$ cat src/rtl/operand_loader.sv
// Operand loader: synchronises four pushbuttons and a 4-bit switch bank,
// debounces each button, and on a debounced press writes the switch value
// into the nibble that button owns. Produces the two 8-bit comparator
// operands plus loaded/ready/update status for the display logic.
`timescale 1ns/1ps

module operand_loader #(
  parameter int DEBOUNCE_CYCLES = 250000,
  parameter int CNT_W           = 20
) (
  input  logic       clk,
  input  logic       reset,
  input  logic       PB1,
  input  logic       PB2,
  input  logic       PB3,
  input  logic       PB4,
  input  logic [3:0] s,
  input  logic       clr,
  output logic [7:0] a,
  output logic [7:0] b,
  output logic [3:0] loaded,
  output logic       ready,
  output logic       upd
);

  // Counter value on which the next disagreeing edge flips the stable level.
  localparam logic [CNT_W-1:0] CntLast = CNT_W'(DEBOUNCE_CYCLES - 1);

  // Bit n-1 of the button vector corresponds to PBn.
  logic [3:0] pbRaw;

  // Two-flop synchronisers for the buttons and the switch bank.
  logic [3:0] pbMeta_q;
  logic [3:0] pbSync_q;
  logic [3:0] sMeta_q;
  logic [3:0] sSync_q;

  // Per-button debounced level and qualification counter.
  logic [3:0]           stable_q;
  logic [3:0]           stable_d;
  logic [CNT_W-1:0]     cnt_q [4];
  logic [CNT_W-1:0]     cnt_d [4];

  // One bit per button: its debounced level rises on this edge.
  logic [3:0] write;

  // Operand and status registers.
  logic [7:0] a_q;
  logic [7:0] a_d;
  logic [7:0] b_q;
  logic [7:0] b_d;
  logic [3:0] loaded_q;
  logic [3:0] loaded_d;
  logic       ready_q;
  logic       ready_d;
  logic       upd_q;
  logic       upd_d;

  assign pbRaw = {PB4, PB3, PB2, PB1};

  // Synchroniser chains; reset clears them so a held button re-qualifies.
  always_ff @(posedge clk or posedge reset) begin
    if (reset) begin
      pbMeta_q <= '0;
      pbSync_q <= '0;
      sMeta_q  <= '0;
      sSync_q  <= '0;
    end else begin
      pbMeta_q <= pbRaw;
      pbSync_q <= pbMeta_q;
      sMeta_q  <= s;
      sSync_q  <= sMeta_q;
    end
  end

  // Debounce: count consecutive disagreeing edges, flip after DEBOUNCE_CYCLES.
  always_comb begin
    stable_d = stable_q;
    write    = '0;
    for (int n = 0; n < 4; n++) begin
      cnt_d[n] = '0;
      if (pbSync_q[n] != stable_q[n]) begin
        if (cnt_q[n] == CntLast) begin
          stable_d[n] = ~stable_q[n];
          cnt_d[n]    = '0;
          write[n]    = ~stable_q[n];
        end else begin
          cnt_d[n] = cnt_q[n] + 1'b1;
        end
      end
    end
  end

  // Debounce state registers.
  always_ff @(posedge clk or posedge reset) begin
    if (reset) begin
      stable_q <= '0;
      for (int n = 0; n < 4; n++) begin
        cnt_q[n] <= '0;
      end
    end else begin
      stable_q <= stable_d;
      for (int n = 0; n < 4; n++) begin
        cnt_q[n] <= cnt_d[n];
      end
    end
  end

  // Nibble writes, loaded flags (load beats clear), ready and update pulse.
  always_comb begin
    a_d = a_q;
    b_d = b_q;
    if (write[0]) a_d[3:0] = sSync_q;
    if (write[1]) a_d[7:4] = sSync_q;
    if (write[2]) b_d[3:0] = sSync_q;
    if (write[3]) b_d[7:4] = sSync_q;
    loaded_d = clr ? 4'b0000 : loaded_q;
    loaded_d = loaded_d | write;
    ready_d  = &loaded_q;
    upd_d    = |write;
  end

  // Output registers.
  always_ff @(posedge clk or posedge reset) begin
    if (reset) begin
      a_q      <= '0;
      b_q      <= '0;
      loaded_q <= '0;
      ready_q  <= 1'b0;
      upd_q    <= 1'b0;
    end else begin
      a_q      <= a_d;
      b_q      <= b_d;
      loaded_q <= loaded_d;
      ready_q  <= ready_d;
      upd_q    <= upd_d;
    end
  end

  assign a      = a_q;
  assign b      = b_q;
  assign loaded = loaded_q;
  assign ready  = ready_q;
  assign upd    = upd_q;

endmodule

$ cat config.mk
export PLATFORM = ihp-sg13g2
export DESIGN_NAME = operand_loader
export DESIGN_NICKNAME = d
export VERILOG_FILES = /design/src/rtl/operand_loader.sv
export SDC_FILE = /design/constraint.sdc
export NUM_CORES = 1
export LEC_CHECK = 0
export ABC_AREA = 1
export BUFFER_PORTS_ARGS = -buffer_cell sg13g2_buf_1
export CELL_PAD_IN_SITES_DETAIL_PLACEMENT = 0
export CELL_PAD_IN_SITES_GLOBAL_PLACEMENT = 1
export CORE_ASPECT_RATIO = 1.2
export CORE_MARGIN = 20
export CORE_UTILIZATION = 49
export CTS_BUF_LIST = sg13g2_buf_4
export DETAILED_ROUTE_END_ITERATION = 10
export PLACE_DENSITY = 0.81
export REMOVE_ABC_BUFFERS = 1
export SETUP_SLACK_MARGIN = 0.15
export SLEW_MARGIN = 20
export SYNTH_ARGS = -nofsm -noshare
export SYNTH_HDL_FRONTEND = slang
export SYNTH_SLANG_ARGS = --single-unit
$ cat constraint.sdc
create_clock -name clk -period 3.2 [get_ports clk]
set_input_delay 0.64 -clock clk [delete_from_list [all_inputs] [get_ports clk]]
set_output_delay 0.64 -clock clk [all_outputs]
set_load 0.05 [all_outputs]
==> impl_results.md, run 1 <==
- Status: finished, violations left
- Failing checks: max-fanout violations
- Post-Synthesis Cells: 549
- Pwr Total: 3100 uW
- Reg2reg path depth: 9
- Max Cap Viol: 0
- Synth top area cells: dfrbpq_1 (63%), nor2_1 (6.8%), nor3_1 (6.0%)
- Vias in the first global route: 4018
- Crit path time final: 1.79 ns
- Num CTS Buffers: between 40 and 50
- Clock Skews: roughly 0.012 ns
- Slew Limit Fails: 0
- Synth Flop Type: dfrbpq_1
- Leak Pwr: around 0.55 uW
- P_int: between 2000 and 3000 uW
- Die Y: slightly below 200 um
- Critical Path Max Stage Delay: ~0.26 ns
- Worst-path clk slew: around 0.040 ns
- RSZ-0062 raised after global routing: no
- Finished Core Util: 56.9%
- Iter 0 DRT Violations: around 170
- Seq pwr share: roughly 67%
- Sw frac: approximately 15%
- Critical-path cell list: inv_8 > nor3_2 > nand4_1 > nor3_2 > nand4_1 > nor3_2 > nand3_1 > nand2b_2 > nor2b_2
- ANT cells: 0
- Num ports: 33
- Largest net degree at the start of global routing: 17
- Setup TNS: 0 ns
- DP Worst Slack: around 1.4 ns
- CTS root buf: buf_4
- DR vias/cell: ~5.8
- Synth cell types: 26
- Critical Path Sink Type: register
- Max clock buf depth: 3
- Area Overhead vs Synth: 11.7%
- Max FO, Critical Path: 7
- Die W: roughly 170 um
- Worst setup SP type: register
- Initial antenna violation count: 0
- H-Tree Level Count: 5
- Critical Path Stages: 9
- Power density cells: 292 nW/um^2
- DRC: 0
- CP delay by family, top: simple AND/OR/NAND/NOR gates
- Critical path buffer and inverter count: 1
- Share of layout cells above drive strength 1: a little under an eighth
- Port-buffer cells: 32
- RR Endpoint: cnt_q[79]
- R2R setup slack: between 1 and 1.5 ns
- Final-stage net count: 662
- Tap cells: 0
- Worst slew pin tran: 0.288 ns
- Clk network pwr share: roughly 31%
- Required time worst endpoint: roughly 3.5 ns
- Vias: approximately 3800
- VDD IR max: between 4 and 5 mV
- Die ar.: 32200 sq um
- Worst slew margin: 88.5%
- CTS Hold Bufs: 0
- Fin crit share: between 50% and 60%
- Synth area leader: dfrbpq_1
- Mapped Area: around 9500 sq um
- Drt pass-1 iters: 4
- Critical Path Sink: cnt_q[79]
- Number of post-CTS setup repair buffers: 0
- F_max: approximately 560 MHz
- Crit path DAT: 2.04 ns
- Slowest-stage cell, CP: nor3_2
- Hold/Removal Path Class: register to register
- Ys Warns: 1
- Synth top area share: 62.8%
- Final setup viols: 0
- GRT overflow: 0
- Std-Cell Rows: 39
- PostCTS Resize Cnt: 0
- Starting Density: 50.9%
- Reg2reg start: cnt_q[62]
- Combinational fraction of design power: 1.8%
- CP most frequent cell: nor3_2
- Max-fanout violation count: 1
- Clk Latency, worst-skew pair: about 0.38 ns
- Dpl cell area: 9880 sq um
- Finished Cell Area: 10600 sq um
- Flops & latches, synth: ~120
- Total track usage: 6.30%
- Most common cell in the netlist: dfrbpq_1
- First-pass GRT wire length: about 24000 um
- Commonest cells post-synth: dfrbpq_1 (122), nor2_1 (89), inv_1 (83)
- Drt total wl: approximately 14000 um
- Endpoints failing hold: 0
- Mean Syn Cell Area: around 17 sq um
- Gpl congestion: 0.528
- ANT nets after route: 0
- DP HPWL: around 11000 um
- DR WL/cell: roughly 22 um
- Sequential-to-total area share from yosys stat: between 60% and 70%
- Clk sink count: ~120
- Crit Path Category: register to register
- Post-route worst setup slack: around 1.4 ns
- Critical path origin: cnt_q[62]
- TritonCTS clock tree: built
- Psw: ~450 uW
- Core Area: about 19000 sq um
placed cells by master, fill, tap and decap left out, types with 6 or more instances in the layout:
master    instances
o21ai_1          22
nand4_1          20
nor4_1           10
nor2_1           89
nor3_2           12
inv_1            89
buf_1            59
dfrbpq_1        122
nand2_2           7
buf_4            49
nand2b_1          7
nand2_1          54
nand3_1           6
nor2b_1          15
nor3_1           63
power by group through the flow:
stage / Clock, uW / Sequential, uW / Combinational, uW
after CTS: 987 / 2080 / 55.7
after global placement: 0 / 2100 / 54.2
after global routing: 1060 / 2080 / 61.2
after floorplan: 0 / 2110 / 33.8
after detailed placement: 0 / 2100 / 55.6
final: 967 / 2080 / 54.4
logic make-up (layout without fill, tap and decap cells):
group | count (synthesis) | after routing | synth area share (%)
AND/OR/NAND/NOR | 298 | 298 | 27.8
buffers and inverters | 95 | 201 | 5.78
XOR/XNOR | 4 | 4 | 0.610
flip-flops | 122 | 122 | 62.8
AO/OA/AOI/OAI | 30 | 30 | 2.98
per-layer routing:
layer   vias up  GRT usage [%]  routed length, um
Metal3       43           9.90               6240
Metal2     1671           16.1               7790
Metal5        -              0                  0
Metal4        0              0                172
Metal1     2081              -                  -
area by class of cell:
cell class                 count  area (sq um)
sequential                   122          5980
multi-input combinational    332          2980
clock buffer                  49           711
clock inverter                 6          32.7
timing repair buffer          60           437
fill                         997          8050
inverter                      86           484
worst min-delay path by stage:
stage	cells past startpoint	slack, ns	endpoint	from
after global routing	0	0.20	pbSync_q[0]	pbMeta_q[0]
final	0	0.19	pbSync_q[0]	pbMeta_q[0]
after floorplan	0	0.18	pbSync_q[0]	pbMeta_q[0]
after detailed placement	0	0.18	sSync_q[0]	sMeta_q[0]
after CTS	0	0.19	pbSync_q[0]	pbMeta_q[0]
after global placement	0	0.18	sSync_q[3]	sMeta_q[3]
state kept, by name, summed over array words and instances, names as in the netlist:
| register | flops |
|---|---|
| sSync_q | 4 |
| upd | 1 |
| a | 8 |
| stable_q | 4 |
| loaded | 4 |
| pbSync_q | 4 |
| sMeta_q | 4 |
| pbMeta_q | 4 |
| cnt_q | 80 |
| b | 8 |
| ready | 1 |
worst register-to-register path: stages (launching register included):
cell,delay (ns)
dfrbpq_1,0.25
inv_8,0.04
nor3_2,0.18
nand4_1,0.22
nor3_2,0.16
nand4_1,0.21
nor3_2,0.26
nand3_1,0.19
nand2b_2,0.05
nor2b_2,0.10
through the flow:
stage,hold slack (ns),cells
after detailed placement,0.184,600
after floorplan,0.184,540
after CTS,0.194,655
after global routing,0.200,655
after global placement,0.184,600
final,0.192,655
Note: power is estimated with default switching activity, not from simulation.
==> inputs of run 2 (changes only) <==
--- a/config.mk
+++ b/config.mk
@@ -11,10 +11,10 @@
 export CELL_PAD_IN_SITES_GLOBAL_PLACEMENT = 1
 export CORE_ASPECT_RATIO = 1.2
 export CORE_MARGIN = 20
-export CORE_UTILIZATION = 49
+export CORE_UTILIZATION = 45
 export CTS_BUF_LIST = sg13g2_buf_4
 export DETAILED_ROUTE_END_ITERATION = 10
-export PLACE_DENSITY = 0.81
+export PLACE_DENSITY = 0.79
 export REMOVE_ABC_BUFFERS = 1
 export SETUP_SLACK_MARGIN = 0.15
 export SLEW_MARGIN = 20
==> constraint.sdc (replaced) <==
create_clock -name clk -period 1.46 [get_ports clk]
set_input_delay 0.292 -clock clk [delete_from_list [all_inputs] [get_ports clk]]
set_output_delay 0.292 -clock clk [all_outputs]
set_load 0.05 [all_outputs]
==> run 2 against run 1 <==
Net effect:
- the run ends with max-fanout violations, negative setup slack unresolved
- via count grew 18%
- critical path depth is 9 higher
- clock-buffer cell count did not move
- combinational power grew to 3.4 times the previous value
- non-clock buffer count up 128
- utilization rose by 2.9 points
- wire length up 19%
- first-iteration DRC count rose by 17%
- global-route usage is essentially flat
- sequential power increased by 120%
- worst setup slack worse by 1.6 ns
- critical path type unchanged
- critical endpoint is now cnt_q[41]
==> impl_results.md, run 2 (synthesis gave the netlist of run 1 again) <==
- Slew Limit Fails: 0 (unchanged)
- Required time worst endpoint: 1.71 ns (-1.74 ns)
- Vias in the first global route: 4289 (+6.7%)
- DR WL/cell: 21.6 um (-0.54%)
- DRC: 0 (unchanged)
- Worst slew margin: 89.3% (+0.74 points)
- Sw frac: 14.7% (+0.11 points)
- Psw: 1010 uW (+120%)
- P_int: 5860 uW (+120%)
- F_max: 623 MHz (+11%)
- DR vias/cell: 5.73 (-1.1%)
- Port-buffer cells: 32 (unchanged)
- TritonCTS clock tree: built
- Die W: 173 um (+3.3%)
- RSZ-0062 raised after global routing: yes
- Vias: 4487 (+18%)
- GRT overflow: 0 (unchanged)
- First-pass GRT wire length: 25200 um (+6.0%)
- ANT cells: 0 (unchanged)
- Largest net degree at the start of global routing: 17 (unchanged)
- Post-route worst setup slack: -0.144 ns (-1.56 ns)
- Total track usage: 6.28% (-0.015 points)
- Tap cells: 0 (unchanged)
- Gpl congestion: 0.491 (-7.0%)
- DP Worst Slack: 0.00686 ns (-1.35 ns)
- Initial antenna violation count: 0 (unchanged)
- VDD IR max: 5.04 mV (+23%)
- CTS root buf: buf_4
- Max-fanout violation count: 1 (unchanged)
- Worst setup SP type: register
- Final setup viols: 7 (+7)
- DP HPWL: 10500 um (-0.26%)
- Max reg flops: 80 (unchanged)
- Core Area: 20500 sq um (+9.9%)
- Max FO, Critical Path: 2 (-5)
- Area Overhead vs Synth: 29.1%
- Failing checks: max-fanout violations, negative setup slack
- Clk network pwr share: 30.8% (-0.4 points)
- Die Y: 199 um (+3.4%)
- Endpoints failing hold: 0 (unchanged)
- Dpl cell area: 10200 sq um (+3.0%)
- Leak Pwr: 0.587 uW (+6.3%)
- ANT nets after route: 0 (unchanged)
- Final-stage net count: 790 (+19%)
- Finished Cell Area: 12300 sq um (+16%)
- H-Tree Level Count: 5 (unchanged)
- Worst-path clk slew: 0.04 ns (about the same)
- Starting Density: 46.3% (-4.6 points)
- Std-Cell Rows: 41 (+5.1%)
- Most common cell after layout, fill and taps aside: buf_1
- Num ports: 33 (unchanged)
- Drt pass-1 iters: 4 (unchanged)
- Critical Path Sink Type: register
- Seq pwr share: 66.6% (-0.5 points)
- Most frequent cells in the layout: buf_1 (138), dfrbpq_1 (109), inv_1 (78)
- Drt total wl: 16900 um (+19%)
- Die ar.: 34400 sq um (+6.9%)
- Hold/Removal Path Class: input pin to register
- Fin crit share: 110% (+54 points)
- Clk Latency, worst-skew pair: 0.38 ns (about the same)
- Status: finished, violations left
- Crit Path Category: register to register
- Power density cells: 559 nW/um^2 (+92%)
- Clock Skews: 0.0109 ns (-0.000929 ns)
- Crit path DAT: 1.85 ns (-0.19 ns)
- Max Cap Viol: 0 (unchanged)
- Combinational fraction of design power: 2.7% (+0.9 points)
- Worst slew pin tran: 0.269 ns (-0.0185 ns)
- Iter 0 DRT Violations: 201 (+17%)
- Fill cells: 1060 (+6.3%)
- Most flops, register: cnt_q
- Clk sink count: 122 (unchanged)
- Share of layout cells above drive strength 1: 26.9% (+15 points)
- Max clock buf depth: 3 (unchanged)
- Setup TNS: -0.265 ns (-0.265 ns)
- Crit path time final: 1.60 ns (-0.181 ns)
- Pwr Total: 6870 uW (+120%)
- Num CTS Buffers: 49 (unchanged)
- Finished Core Util: 59.8% (+2.9 points)
## run 2: power groups by stage
stage	logic, uW	clock network (uW)	registers, uW
after floorplan	74.1	0	4630
after global placement	135	0	4610
after detailed placement	139	0	4610
after CTS	160	2140	4570
after global routing	201	2320	4570
final	183	2110	4570
## run 2: repair_timing
item,in CTS,in global routing
gates resized for setup,22,106
hold endpoints to repair,8,0
pin swaps,15,29
setup buffers,52,40
hold buffers,8,0
setup endpoints to repair,33,67
## run 2: worst paths after layout
check | start | end | slack [ns] | cells after the start
worst max-delay path | cnt_q[41] | cnt_q[41] | -0.14 | 18
worst min-delay path | clr | loaded[1] | 0.11 | 2
worst max register to register | cnt_q[41] | cnt_q[41] | -0.14 | 18
worst min register to register | pbMeta_q[1] | pbSync_q[1] | 0.19 | 0
max in group asynchronous | reset | stable_q[3] | 0.77 | 4
min in group asynchronous | reset | cnt_q[76] | 0.22 | 2
## run 2: metrics by stage
stage | cells | hold slack [ns]
floorplan | 540 | 0.184
global placement | 628 | 0.184
detailed placement | 628 | 0.184
CTS | 743 | 0.0929
global route | 783 | 0.0777
finish | 783 | 0.113
## run 2: area by class of cell
cell class | instances | area [sq um] | area share [%]
flip-flops and latches | 122 | 6000 | 48.9
multi-input cells | 332 | 3330 | 27.1
repair buffers | 188 | 1690 | 13.8
clock buffers | 49 | 711 | 5.79
inverters | 86 | 512 | 4.17
clock inverters | 6 | 32.7 | 0.266
## run 2: per-layer routing
metal,vias to the layer above,wire length [um],global-route usage [%]
Metal3,122,6520,9.49
Metal4,2,735,0.0916
Metal1,2341,-,-
Metal5,-,1,0
Metal2,2022,9630,16.2
## run 2: critical path: stages, from the launching register on
cell      delay (ns)
dfrbpq_2        0.20
buf_1           0.08
buf_1           0.07
buf_1           0.07
buf_1           0.07
buf_1           0.07
buf_1           0.08
buf_1           0.07
buf_1           0.08
buf_1           0.08
buf_1           0.07
buf_1           0.06
buf_1           0.07
buf_1           0.07
buf_1           0.07
buf_1           0.08
buf_1           0.07
nor2_1          0.05
nor3_2          0.09
==> inputs of run 3 (changes only) <==
--- a/config.mk
+++ b/config.mk
@@ -10,7 +10,6 @@
 export CELL_PAD_IN_SITES_DETAIL_PLACEMENT = 0
 export CELL_PAD_IN_SITES_GLOBAL_PLACEMENT = 1
 export CORE_ASPECT_RATIO = 1.2
-export CORE_MARGIN = 20
 export CORE_UTILIZATION = 45
 export CTS_BUF_LIST = sg13g2_buf_4
 export DETAILED_ROUTE_END_ITERATION = 10
==> run 3 against run 2 <==
Net effect:
- the flow finishes with violations (max-fanout violations)
- largest power group unchanged
- via count down 7.5%
- sequential power about the same
- utilization down 1.7 points
==> impl_results.md, run 3 (synthesis gave the netlist of run 1 again) <==
- Starting Density: 46.5% (+0.17 points)
- Metal4 usage: 0% (-0.092 points)
- GR Metal2 Demand/Resource: 17.4% (+1.2 points)
- Pwr Total: 6840 uW (-0.30%)
- Fill cells: 1081 (+2.0%)
- First-pass GRT wire length: 25000 um (-0.94%)
- Num ports: 33 (unchanged)
- Gr busiest metal: Metal2
- Post-route worst setup slack: 0.0263 ns (+0.171 ns)
- Combinational fraction of design power: 2.5% (-0.2 points)
- Core Area: 20500 sq um (-0.36%)
- Die W: 168 um (-2.9%)
- Max Cap Viol: 0 (unchanged)
- Most flops, register: cnt_q
- Most frequent cells in the layout: buf_1 (123), dfrbpq_1 (110), inv_1 (80)
- DR WL/cell: 20.6 um (-4.4%)
- Drt total wl: 15500 um (-8.0%)
- Sw frac: 14.5% (-0.16 points)
- Fin crit share: 98.2% (-12 points)
- Final-stage net count: 761 (-3.7%)
- Critical Path Sink Type: register
- Psw: 993 uW (-1.4%)
- ANT cells: 0 (unchanged)
- Seq pwr share: 66.7% (about the same)
- Worst setup SP type: register
- Crit path time final: 1.43 ns (-0.171 ns)
- Clk Latency, worst-skew pair: 0.38 ns (about the same)
- Routing usage on Metal3: 9.87% (+0.38 points)
- GRT overflow: 0 (unchanged)
- Gpl congestion: 0.488 (-0.53%)
- Vias in the first global route: 4268 (-0.49%)
- Iter 0 DRT Violations: 185 (-8.0%)
- ANT nets after route: 0 (unchanged)
- Crit path DAT: 1.68 ns (-0.17 ns)
- Most common cell after layout, fill and taps aside: buf_1
- Final setup viols: 0 (-7)
- Tap cells: 0 (unchanged)
- Total track usage: 6.58% (+0.30 points)
- Largest net degree at the start of global routing: 17 (unchanged)
- DP Worst Slack: 0.0130 ns (+0.00615 ns)
- Num CTS Buffers: 49 (unchanged)
- Crit Path Category: register to register
- Worst slew margin: 89.9% (+0.58 points)
- Port-buffer cells: 32 (unchanged)
- DRC: 0 (unchanged)
- Endpoints failing hold: 0 (unchanged)
- Worst-path clk slew: 0.04 ns (about the same)
- Hold/Removal Path Class: input pin to register
- Max clock buf depth: 3 (unchanged)
- Failing checks: max-fanout violations
- DR vias/cell: 5.50 (-4.0%)
- Initial antenna violation count: 0 (unchanged)
- Area Overhead vs Synth: 24.8%
- Clk network pwr share: 30.8% (about the same)
- F_max: 697 MHz (+12%)
- Leak Pwr: 0.599 uW (+2.1%)
- Max FO, Critical Path: 5 (+3)
- Drt pass-1 iters: 4 (unchanged)
- Status: finished, violations left
- DP HPWL: 10500 um (-0.77%)
- R2R setup slack: 0.03 ns (+0.17 ns)
- Vias: 4150 (-7.5%)
- TritonCTS clock tree: built
- Power density cells: 576 nW/um^2 (+3.1%)
- Slew Limit Fails: 0 (unchanged)
- P_int: 5850 uW (-0.11%)
- RSZ-0062 raised after global routing: yes
- Share of layout cells above drive strength 1: 22.8% (-4.1 points)
- VDD IR max: 5.27 mV (+4.5%)
- Required time worst endpoint: 1.71 ns (about the same)
- Clk sink count: 122 (unchanged)
- Die Y: 194 um (-2.5%)
- Max-fanout violation count: 1 (unchanged)
- Clock Skews: 0.0121 ns (+0.00115 ns)
- Std-Cell Rows: 41 (unchanged)
- Max reg flops: 80 (unchanged)
- Worst slew pin tran: 0.254 ns (-0.0147 ns)
- H-Tree Level Count: 5 (unchanged)
- CTS root buf: buf_4
- Die ar.: 32600 sq um (-5.3%)
==> run 3: cell count changes in the layout (fill, tap and decap cells not counted), moves of 3 or more <==
cell	delta
nand2_2	-9
buf_2	-11
nor3_2	-6
buf_1	-15
nand2_1	+9
nor3_1	+6
nor2_2	-7
inv_2	-3
nor2_1	+7
==> run 3: layout make-up <==
| class | instances | area [sq um] | share of cell area (%) |
|---|---|---|---|
| clock buffers | 49 | 711 | 5.99 |
| repair buffers | 159 | 1380 | 11.7 |
| inverters | 86 | 512 | 4.31 |
| clock inverters | 6 | 32.7 | 0.275 |
| flip-flops and latches | 122 | 6000 | 50.5 |
| multi-input cells | 332 | 3240 | 27.2 |
==> run 3: path summary, 6_finish.rpt <==
path / start / end / depth (start not counted)
setup / recovery: cnt_q[2] / cnt_q[19] / 10
min in group asynchronous: reset / stable_q[0] / 2
hold / removal: clr / loaded[0] / 2
setup reg to reg: cnt_q[2] / cnt_q[19] / 10
hold reg to reg: sMeta_q[0] / sSync_q[0] / 0
max in group asynchronous: reset / cnt_q[1] / 6
==> run 3: through the flow <==
step | hold slack (ns) | std cells | util, % | cell area, sq um | TNS (ns)
after floorplan | 0.184 | 540 | - | 9450 | -137.77
after global placement | 0.184 | 627 | 49.6 | 10200 | 0
after detailed placement | 0.184 | 628 | 49.7 | 10200 | 0
after CTS | 0.110 | 721 | 55.7 | 11400 | 0
after global routing | 0.101 | 754 | 58.0 | 11900 | -1.98
final | 0.138 | 754 | 58.0 | 11900 | 0
==> run 3: repair_timing <==
item                                    in CTS  in global routing
pin swaps                                   12                 23
endpoints found under the setup margin      36                 50
hold endpoints to repair                     8                  0
cloned                                       0                  0
setup buffers                               30                 33
hold buffers                                 8                  0
resized for setup                           31                 59
==> run 3: per-layer routing <==
layer	wire length (um)	up-vias
Metal1	-	2287
Metal2	8990	1826
Metal3	6420	37
Metal4	135	0
Metal5	0	-
==> run 3: critical path, cell delays in order, from the launching register on <==
cell and delay (ns):
dfrbpq_1 0.19, inv_2 0.04, nor3_2 0.11, nand4_1 0.17, nor3_2 0.11, nand4_1 0.15, buf_1 0.11, nor3_2 0.15
nand3_1 0.13, nand2_1 0.06, nor2b_2 0.10
==> run 3: power by group through the flow <==
| stage | logic (uW) | clock network, uW | registers [uW] |
|---|---|---|---|
| 5_1_grt | 192 | 2320 | 4570 |
| 3_5_place_dp | 137 | 0 | 4610 |
| 3_3_place_gp | 134 | 0 | 4610 |
| 2_1_floorplan | 74.1 | 0 | 4630 |
| 6_report | 171 | 2100 | 4570 |
| 4_1_cts | 158 | 2150 | 4560 |
